### src/rtl/counter_seq_ctrl_if.sv
// Button, limit and counter-control bundle between the board-facing logic and counter_seq_ctrl.
// The master side drives the buttons, Limit and the Count feedback; the slave side is the controller.
interface counter_seq_ctrl_if;
    logic       start;
    logic       stop;
    logic       clear;
    logic [3:0] limit;
    logic [3:0] count;
    logic       cnt_enable;
    logic       cnt_reset_n;
    logic       done;
    logic [2:0] state;

    modport master (
        output start, stop, clear, limit, count,
        input  cnt_enable, cnt_reset_n, done, state
    );

    modport slave (
        input  start, stop, clear, limit, count,
        output cnt_enable, cnt_reset_n, done, state
    );
endinterface

### src/rtl/counter_seq_ctrl.sv
// Start/Stop/Clear sequencer for the 4-bit counter: synchronised button edges, prescaled enable, terminal stop.
// Optional AUTO_RELOAD_EN: the terminal tick restarts the count through CLEAR instead of parking in DONE.
//
// state | meaning
// IDLE  | waiting for Start or Clear
// CLEAR | one cycle with cnt_reset_n low, prescaler zeroed
// RUN   | prescaler running, enable pulse on each non-terminal tick
// PAUSE | prescaler frozen, waiting for Start or Clear
// DONE  | terminal count reached, Done high
module counter_seq_ctrl #(
    parameter int unsigned PRESCALE   = 50000000,
    parameter int unsigned PRESCALE_W = 26
) (
    input  logic               clk_i,
    input  logic               rst_i,
    counter_seq_ctrl_if.slave  bus
);

    typedef enum logic [2:0] {
        ST_IDLE  = 3'b000,
        ST_CLEAR = 3'b001,
        ST_RUN   = 3'b010,
        ST_PAUSE = 3'b011,
        ST_DONE  = 3'b100
    } state_t;

    localparam logic [PRESCALE_W-1:0] PRESC_LAST = PRESCALE_W'(PRESCALE - 1);
    localparam logic [PRESCALE_W-1:0] PRESC_ONE  = PRESCALE_W'(1);

    // Button vectors are ordered {clear, stop, start}
    logic [2:0] btn_s1_q, btn_s2_q, btn_prev_q;
    logic [2:0] btn_rise;
    logic       start_rise, stop_rise, clear_rise;

    state_t                 state_q, state_d;
    logic [PRESCALE_W-1:0]  presc_q, presc_d;
    logic [3:0]             limit_q, limit_d;
    logic                   reload_q, reload_d;
    logic                   cnt_en_q, cnt_en_d;
    logic                   cnt_rst_n_q, cnt_rst_n_d;
    logic                   done_q, done_d;
    logic                   tick;
    logic                   terminal;

    always_ff @(posedge clk_i or posedge rst_i) begin
        if (rst_i) begin
            btn_s1_q   <= 3'b000;
            btn_s2_q   <= 3'b000;
            btn_prev_q <= 3'b000;
        end else begin
            btn_s1_q   <= {bus.clear, bus.stop, bus.start};
            btn_s2_q   <= btn_s1_q;
            btn_prev_q <= btn_s2_q;
        end
    end

    assign btn_rise   = btn_s2_q & ~btn_prev_q;
    assign start_rise = btn_rise[0];
    assign stop_rise  = btn_rise[1];
    assign clear_rise = btn_rise[2];

    assign tick     = (presc_q == PRESC_LAST);
    assign terminal = tick && (bus.count == limit_q);

    always_ff @(posedge clk_i or posedge rst_i) begin
        if (rst_i) begin
            state_q     <= ST_IDLE;
            presc_q     <= '0;
            limit_q     <= 4'hF;
            reload_q    <= 1'b0;
            cnt_en_q    <= 1'b0;
            cnt_rst_n_q <= 1'b0;
            done_q      <= 1'b0;
        end else begin
            state_q     <= state_d;
            presc_q     <= presc_d;
            limit_q     <= limit_d;
            reload_q    <= reload_d;
            cnt_en_q    <= cnt_en_d;
            cnt_rst_n_q <= cnt_rst_n_d;
            done_q      <= done_d;
        end
    end

    // reload_q records whether the pending CLEAR should continue into RUN
    always_comb begin
        state_d  = state_q;
        presc_d  = presc_q;
        limit_d  = limit_q;
        reload_d = reload_q;
        cnt_en_d = 1'b0;
        done_d   = 1'b0;
        case (state_q)
            ST_IDLE: begin
                if (clear_rise) begin
                    state_d  = ST_CLEAR;
                    reload_d = 1'b0;
                end else if (start_rise) begin
                    state_d  = ST_CLEAR;
                    reload_d = 1'b1;
                    limit_d  = bus.limit;
                end
            end
            ST_CLEAR: begin
                presc_d = '0;
                state_d = reload_q ? ST_RUN : ST_IDLE;
            end
            ST_RUN: begin
                if (clear_rise) begin
                    state_d  = ST_CLEAR;
                    reload_d = 1'b0;
                end else if (stop_rise) begin
                    state_d = ST_PAUSE;
                end else begin
                    presc_d = tick ? '0 : presc_q + PRESC_ONE;
                    if (terminal) begin
`ifdef AUTO_RELOAD_EN
                        state_d  = ST_CLEAR;
                        reload_d = 1'b1;
                        done_d   = 1'b1;
`else
                        state_d  = ST_DONE;
`endif
                    end else if (tick) begin
                        cnt_en_d = 1'b1;
                    end
                end
            end
            ST_PAUSE: begin
                if (clear_rise) begin
                    state_d  = ST_CLEAR;
                    reload_d = 1'b0;
                end else if (start_rise) begin
                    state_d = ST_RUN;
                end
            end
            ST_DONE: begin
                if (clear_rise) begin
                    state_d  = ST_CLEAR;
                    reload_d = 1'b0;
                end else if (start_rise) begin
                    state_d  = ST_CLEAR;
                    reload_d = 1'b1;
                    limit_d  = bus.limit;
                end
            end
            default: begin
                state_d = ST_IDLE;
            end
        endcase
        if (state_d == ST_DONE) begin
            done_d = 1'b1;
        end
        cnt_rst_n_d = (state_d != ST_CLEAR);
    end

    assign bus.cnt_enable  = cnt_en_q;
    assign bus.cnt_reset_n = cnt_rst_n_q;
    assign bus.done        = done_q;
    assign bus.state       = state_q;

endmodule

### src/flat_wrapper.sv
// flat-port wrapper written by rule: the top's interface ports become plain ports
module counter_seq_ctrl_flat 
#(
    parameter int unsigned PRESCALE   = 50000000,
    parameter int unsigned PRESCALE_W = 26
)
  (clk_i, rst_i, bus_start, bus_stop, bus_clear, bus_limit, bus_count, bus_cnt_enable, bus_cnt_reset_n, bus_done, bus_state);
  counter_seq_ctrl_if bus_i ();
  input  logic clk_i;
  input  logic rst_i;
  input wire logic [$bits(bus_i.start)-1:0] bus_start;
  input wire logic [$bits(bus_i.stop)-1:0] bus_stop;
  input wire logic [$bits(bus_i.clear)-1:0] bus_clear;
  input wire logic [$bits(bus_i.limit)-1:0] bus_limit;
  input wire logic [$bits(bus_i.count)-1:0] bus_count;
  output wire logic [$bits(bus_i.cnt_enable)-1:0] bus_cnt_enable;
  output wire logic [$bits(bus_i.cnt_reset_n)-1:0] bus_cnt_reset_n;
  output wire logic [$bits(bus_i.done)-1:0] bus_done;
  output wire logic [$bits(bus_i.state)-1:0] bus_state;
  assign bus_i.start = bus_start;
  assign bus_i.stop = bus_stop;
  assign bus_i.clear = bus_clear;
  assign bus_i.limit = bus_limit;
  assign bus_i.count = bus_count;
  assign bus_cnt_enable = bus_i.cnt_enable;
  assign bus_cnt_reset_n = bus_i.cnt_reset_n;
  assign bus_done = bus_i.done;
  assign bus_state = bus_i.state;
  counter_seq_ctrl #(.PRESCALE(PRESCALE), .PRESCALE_W(PRESCALE_W)) u_core (.clk_i(clk_i), .rst_i(rst_i), .bus(bus_i));
endmodule
### config.mk
export PLATFORM = asap7
export DESIGN_NAME = counter_seq_ctrl_flat
export DESIGN_NICKNAME = d
export VERILOG_FILES = /design/src/rtl/counter_seq_ctrl_if.sv /design/src/rtl/counter_seq_ctrl.sv /design/src/flat_wrapper.sv
export SDC_FILE = /design/constraint.sdc
export NUM_CORES = 1
export LEC_CHECK = 0
export BUFFER_PORTS_ARGS = -buffer_cell BUFx2_ASAP7_75t_R
export CORE_UTILIZATION = 40
export CORNER = BC
export CTS_CLUSTER_SIZE = 24
export DETAILED_ROUTE_END_ITERATION = 16
export GPL_ROUTABILITY_DRIVEN = 0
export PLACE_DENSITY = 0.67
export SLEW_MARGIN = 20
export SYNTH_ARGS = -nofsm -noshare
export SYNTH_HDL_FRONTEND = slang
export SYNTH_SLANG_ARGS = --single-unit
### constraint.sdc
# times in ps, capacitances in fF
create_clock -name clk_i -period 340 [get_ports clk_i]
set_input_delay 34 -clock clk_i [delete_from_list [all_inputs] [get_ports clk_i]]
set_output_delay 34 -clock clk_i [all_outputs]
set_load 2 [all_outputs]
==> results.sh, run 1 <==
export IMPL_timing_fmax_ghz=3.82
export IMPL_cp_num_buf_inv=1
export IMPL_netlist_area_um2=33.1
export IMPL_port_buffers=18
export IMPL_clkLatencyLatePin_ps=41
export IMPL_hold_depth=2
export IMPL_via_per_inst=6.04
export IMPL_core_um2=80.4
export IMPL_swShare_pct=37.4
export IMPL_grt_use_total_pct=5.55
export IMPL_rr_worst_depth=6
export IMPL_rsz0062_at_grt="false"
export IMPL_pre_cts_slack_ps=82.9
export IMPL_via_count=2151
export IMPL_grt_max_degree=26
export IMPL_grt_pass1_vias=2028
export IMPL_io_pins=19
export IMPL_cts_sinks=45
export IMPL_fin_skew_ps=4.29
export IMPL_power_leakage_nw=17.5
export IMPL_fin_crit_ps=261
export IMPL_synth_largest_area_cell="DFFASRHQNx1"
export IMPL_ctsRootBufferMaster="BUFx2"
export IMPL_row_count=33
export IMPL_clkPwrFrac_pct=25.9
export IMPL_hold_start="bus_limit[1]"
export IMPL_drtIter0Drc=48
export IMPL_post_cts_setup_buffers=0
export IMPL_die_height_um=11.1
export IMPL_synthTopCellsByArea="DFFASRHQNx1, OR3x1, AND2x2, INVx1, OAI21x1"
export IMPL_synth_top_area_share_pct=51.6
export IMPL_drc=0
export IMPL_r2r_end="u_core.presc_q[11]$_DFFE_PP0P_"
export IMPL_path_cells="INVx2 > OR3x1 > OA21x2 > OR5x1 > XOR2x2 > AND2x2"
export IMPL_synthFlopType="DFFASRHQNx1"
export IMPL_final_max_slew_viol_count=0
export IMPL_ys_types=24
export IMPL_ir_drop_mv=5.13
export IMPL_cap_violations=0
export IMPL_status="complete, no violations"
export IMPL_p_comb_share_pct=34.4
export IMPL_cp_max_fo=17
export IMPL_synthMostInstantiatedCell="DFFASRHQNx1"
export IMPL_syn2layout_area_growth_pct=18.6
export IMPL_rr_startpoint="u_core.bus.state[1]$_DFF_PP0_"
export IMPL_critPathLaunchType="register"
export IMPL_dp_hpwl_um=392
export IMPL_cts_tree="built"
export IMPL_hold_violations=0
export IMPL_multiInputGateArea_um2=14.2
export IMPL_slowest_stage="DFFASRHQNx1"
export IMPL_firstDrtPassIters=4
export IMPL_grt_overflow=0
export IMPL_cpPeakStageDelay_ps=62
export IMPL_postSynth_asyncResetShare_pct=100
export IMPL_p_int_mw=0.309
export IMPL_crit_path_end_kind="register"
export IMPL_drive_gt1_share_pct=28.6
export IMPL_critPathTopFamily="simple AND/OR/NAND/NOR gates"
export IMPL_syn_inst=219
export IMPL_fin_ws_ps=78.5
export IMPL_die_area_um2=123
export IMPL_clk_path_buf_depth=2
export IMPL_setup_tns_ps=0
export IMPL_min_period_over_period_pct=76.9
export IMPL_power_switching_mw=0.185
export IMPL_fp_dieW_um=11.1
export IMPL_path_clk_slew_ps=31
export IMPL_ys_seq_area_share_pct=51.6
export IMPL_wl_per_cell_um=1.47
export IMPL_power_density_mw_per_mm2=12600
export IMPL_fill_cells=451
export IMPL_wl_um=525
export IMPL_ys_top_cells_by_count="DFFASRHQNx1, INVx1, OR3x1, AND2x2, AND3x1"
export IMPL_critPathArrivalTime_ps=290
export IMPL_syn_area_per_cell_um2=0.151
export IMPL_hp_class="in -> reg"
export IMPL_seqCellArea_um2=17.1
export IMPL_required_ps=369
export IMPL_nets=302
export IMPL_cts_buffers=5
export IMPL_critPathKind="reg -> reg"
export IMPL_worst_hold_path_endpoint="u_core.limit_q[1]$_DFFE_PP1P_"
export IMPL_worst_slew_pin_slew_ps=139
export IMPL_reg2reg_slack_ps=79
export IMPL_antennaDiodeCount=0
export IMPL_grt_pass1_wl_um=889
export IMPL_htree_levels=2
export IMPL_ys_ff_latch=45
export IMPL_seqPwrFrac_pct=39.8
export IMPL_setup_viol=0
export IMPL_yosys_warnings=1
export IMPL_postRouteAntennaNets=0
export IMPL_timing_slew_headroom_pct=56.6
export IMPL_start_util_pct=41.1
[per-stage QoR]
step           hold WS [ps]  util (%)  area [µm²]  total power, mW  std cells
5_1_grt               0.932      48.8        39.2            0.513        356
2_1_floorplan          24.0         -        35.0            0.355        263
4_1_cts                3.52      48.8        39.2            0.498        356
3_3_place_gp           31.0      47.1        37.8            0.367        342
3_5_place_dp           31.4      47.1        37.8            0.369        342
6_report               4.24      48.8        39.2            0.494        356
[placed cells by master (no fill, tap or decap), drive strengths merged, types with 3 or more instances in the layout]
| cell | synthesis | layout |
|---|---|---|
| OR2 | 8 | 8 |
| OAI21 | 10 | 10 |
| AND2 | 16 | 16 |
| BUF | 6 | 32 |
| OR4 | 10 | 10 |
| OR3 | 19 | 19 |
| OA211 | 3 | 3 |
| OA21 | 7 | 7 |
| AO21 | 7 | 7 |
| AND3 | 13 | 13 |
| XNOR2 | 7 | 7 |
| DFFASRHQN | 45 | 45 |
| OR5 | 8 | 8 |
| NOR2 | 5 | 5 |
| TIEHI | 1 | 45 |
| XOR2 | 7 | 7 |
| INV | 29 | 30 |
| NAND2 | 12 | 12 |
[layer usage]
metal  routed length, µm  track usage [%]
M6                     0                0
M3                   270             11.5
M4                    25             1.41
M2                   209             12.1
M7                     0                0
M5                    19             2.05
[registers in the layout, indices dropped and copies added (netlist names)]
signal	cells
u_core.presc_q	26
u_core.limit_q	4
u_core.btn_prev_q	3
u_core.btn_s1_q	3
u_core.btn_s2_q	3
u_core.bus.state	2
u_core.bus.cnt_enable	1
u_core.bus.cnt_reset_n	1
u_core.bus.done	1
u_core.reload_q	1
[area by class of cell]
cell class,count,share of cell area (%)
Clock buffer,7,2.12
Timing Repair Buffer,25,4.69
Sequential cell,45,43.5
Clock inverter,1,0.223
Tap cell,66,4.91
Tie cell,45,5.02
Multi-Input combinational cell,138,36.2
Inverter,29,3.27
[worst max-delay path by stage]
stage | from | to | cells after the start
after global placement | u_core.bus.state[1]$_DFF_PP0_ | u_core.presc_q[11]$_DFFE_PP0P_ | 6
after global routing | u_core.bus.state[1]$_DFF_PP0_ | u_core.presc_q[11]$_DFFE_PP0P_ | 6
after CTS | u_core.bus.state[1]$_DFF_PP0_ | u_core.presc_q[11]$_DFFE_PP0P_ | 6
after detailed placement | u_core.bus.state[1]$_DFF_PP0_ | u_core.presc_q[11]$_DFFE_PP0P_ | 6
after floorplan | u_core.bus.state[0]$_DFF_PP0_ | u_core.presc_q[6]$_DFFE_PP0P_ | 7
final | u_core.bus.state[1]$_DFF_PP0_ | u_core.presc_q[11]$_DFFE_PP0P_ | 6
[kinds of logic (layout without fill, tap and decap cells)]
logic type,Yosys count,in the layout,synth area share [%]
other,1,45,0.132
flip-flops,45,45,51.6
AO/OA/AOI/OAI,31,31,10.2
buffers and inverters,35,62,5.29
XOR/XNOR,14,14,6.79
AND/OR/NAND/NOR,93,93,26.0
[power groups by stage]
stage / combinational, mW / clock, mW / sequential (mW)
after floorplan: 0.160 / 0 / 0.194
after global placement: 0.167 / 0 / 0.201
after detailed placement: 0.169 / 0 / 0.201
after CTS: 0.171 / 0.131 / 0.196
after global routing: 0.178 / 0.136 / 0.198
final: 0.170 / 0.128 / 0.196
[what timing repair did]
item | in CTS | in global routing
endpoints found under the hold margin | 3 | 0
resized for setup | 0 | 0
setup endpoints to repair | 0 | 0
hold buffers | 6 | 0
Note: power is estimated with default switching activity, not from simulation.
==> run 2: changes to the inputs <==
- ABC_AREA: default -> 1
- PLACE_DENSITY: 0.67 -> 0.66
- clock period: 340 -> 260 ps (I/O delays scaled with it)
==> results.sh, run 2 <==
export IMPL_hold_slack_ps=3.84
export IMPL_grt_max_degree=22
export IMPL_ys_ff_latch=45
export IMPL_layout_cells_non_filler=471
export IMPL_hold_violations=0
export IMPL_ctsRootBufferMaster="BUFx2"
export IMPL_ys_seq_area_share_pct=39.8
export IMPL_ys_types=32
export IMPL_core_um2=106
export IMPL_die_area_um2=153
export IMPL_grt_pass1_wl_um=1260
export IMPL_critPathKind="reg -> reg"
export IMPL_cpPeakStageDelay_ps=70
export IMPL_pre_cts_slack_ps=35.5
export IMPL_status="complete, no violations"
export IMPL_post_cts_setup_buffers=0
export IMPL_port_buffers=18
export IMPL_cts_buffers=5
export IMPL_postSynth_asyncResetShare_pct=100
export IMPL_postRouteAntennaNets=0
export IMPL_cts_sinks=45
export IMPL_synthTopCellsByArea="DFFASRHQNx1, NOR2x1, NAND2x1, AOI21x1, OAI21x1"
export IMPL_clk_path_buf_depth=2
export IMPL_path_clk_slew_ps=34
export IMPL_dp_cells=450
export IMPL_htree_levels=2
export IMPL_synthMostInstantiatedCell="NOR2x1"
export IMPL_die_height_um=12.4
export IMPL_fin_area_um2=49.9
export IMPL_synth_top_area_share_pct=39.8
export IMPL_setup_tns_ps=0
export IMPL_rsz0062_at_grt="false"
export IMPL_via_count=2797
export IMPL_cap_violations=0
export IMPL_holdBufCountCts=10
export IMPL_min_period_over_period_pct=88.9
export IMPL_fin_crit_ps=231
export IMPL_wl_per_cell_um=1.62
export IMPL_yosys_warnings=1
export IMPL_wl_um=761
export IMPL_setup_viol=0
export IMPL_syn2layout_area_growth_pct=16.4
export IMPL_grt_overflow=0
export IMPL_placed_area_um2=48.2
export IMPL_reg_top3="u_core.presc_q: 26 flops, u_core.limit_q: 4 flops"
export IMPL_firstDrtPassIters=2
export IMPL_power_density_mw_per_mm2=15100
export IMPL_drtIter0Drc=100
export IMPL_syn_area_per_cell_um2=0.137
export IMPL_fill_cells=586
export IMPL_fp_dieW_um=12.4
export IMPL_grt_use_total_pct=6.58
export IMPL_cp_max_fo=9
export IMPL_critPathLaunchType="register"
export IMPL_layout_commonest_cell="NOR2x1"
export IMPL_fin_ws_ps=28.9
export IMPL_regMostFlops="u_core.presc_q"
export IMPL_ir_drop_mv=5.09
export IMPL_syn_inst=313
export IMPL_synthFlopType="DFFASRHQNx1"
export IMPL_via_per_inst=5.94
export IMPL_required_ps=289
export IMPL_critPathArrivalTime_ps=260
export IMPL_grt_pass1_vias=2542
export IMPL_largest_register_ffs=26
export IMPL_synth_largest_area_cell="DFFASRHQNx1"
export IMPL_nets=407
export IMPL_io_pins=19
export IMPL_final_max_slew_viol_count=0
export IMPL_drc=0
export IMPL_post_cts_resized=0
export IMPL_hp_class="in -> reg"
export IMPL_ys_top_cells_by_count="NOR2x1, NAND2x1, DFFASRHQNx1, INVx1, AOI21x1"
export IMPL_fin_skew_ps=5.95
export IMPL_worst_slew_pin_slew_ps=142
export IMPL_crit_path_end_kind="register"
export IMPL_power_leakage_nw=22.1
export IMPL_slowest_stage="DFFASRHQNx1"
export IMPL_netlist_area_um2=42.9
export IMPL_cts_tree="built"
export IMPL_timing_fmax_ghz=4.33
export IMPL_antennaDiodeCount=0
export IMPL_timing_slew_headroom_pct=55.7
export IMPL_drive_gt1_share_pct=21.0
export IMPL_p_total_mw=0.753
export IMPL_layout_common_cells="NOR2x1, NAND2x1, DFFASRHQNx1, TIEHIx1"
export IMPL_row_count=38
export IMPL_dp_hpwl_um=602
export IMPL_start_util_pct=40.5
export IMPL_clkLatencyLatePin_ps=44
export IMPL_final_util_pct=47.2
export IMPL_path_cells="INVx6 > NAND3x2 > INVx5 > AOI21x1 > BUFx3 > NOR2x2 > AOI211x1"
[run 2: cell count changes in the layout (fill, tap and decap cells not counted), moves of 8 or more]
cell     previous run  this run
AOI21x1             0        18
INVx1              28        36
NAND2x1            12        47
NAND3x1             0         8
NOR2x1              5        52
NOR3x1              0        12
OR3x1              18         0
OR4x1              10         1
OR5x1               8         0
[run 2: per-layer routing]
metal,routed length [µm],vias to the layer above,global-route usage [%]
M7,0,-,0
M6,0,0,0
M5,27,0,2.52
M4,60,22,1.48
M3,364,129,12.6
M2,309,1540,15.7
M1,-,1106,-
[run 2: cell families after synthesis]
kind of cell | count (synthesis) | synth area share [%]
AND/OR/NAND/NOR | 154 | 36.3
buffers and inverters | 51 | 6.70
other | 1 | 0.102
XOR/XNOR | 6 | 2.24
flip-flops | 45 | 39.8
AO/OA/AOI/OAI | 56 | 14.9
[run 2: cell type report]
| cell class | instances | area (µm²) | area share (%) |
|---|---|---|---|
| Clock buffer | 6 | 0.598 | 1.20 |
| Clock inverter | 2 | 0.190 | 0.380 |
| Inverter | 43 | 2.11 | 4.24 |
| Multi-Input combinational cell | 216 | 22.9 | 45.9 |
| Sequential cell | 45 | 17.1 | 34.2 |
| Tap cell | 76 | 2.22 | 4.44 |
| Tie cell | 45 | 1.97 | 3.94 |
| Timing Repair Buffer | 38 | 2.87 | 5.76 |
[run 2: worst paths after layout]
| check | start | endpoint | slack (ps) | depth (start not counted) |
|---|---|---|---|---|
| worst max-delay path | u_core.bus.state[0]$_DFF_PP0_ | u_core.presc_q[12]$_DFFE_PP0P_ | 29 | 7 |
| worst min-delay path | bus_limit[3] | u_core.limit_q[3]$_DFFE_PP1P_ | 4 | 3 |
| worst max register to register | u_core.bus.state[0]$_DFF_PP0_ | u_core.presc_q[12]$_DFFE_PP0P_ | 29 | 7 |
| worst min register to register | u_core.btn_s1_q[2]$_DFF_PP0_ | u_core.btn_s2_q[2]$_DFF_PP0_ | 31 | 1 |
| max in group asynchronous | rst_i | u_core.presc_q[6]$_DFFE_PP0P_ | 177 | 3 |
| min in group asynchronous | rst_i | u_core.btn_s1_q[0]$_DFF_PP0_ | 10 | 2 |
[run 2: where the power goes]
group          internal (mW)  switching (mW)
combinational          0.123           0.218
clock                 0.0589          0.0947
sequential             0.221          0.0376
[run 2: critical path: cells and delay by family, from the launching register on]
| family | cells | cell delay (ps) |
|---|---|---|
| flip-flops | 1 | 70 |
| AO/OA/AOI/OAI | 2 | 41 |
| buffers and inverters | 3 | 52 |
| AND/OR/NAND/NOR | 2 | 44 |
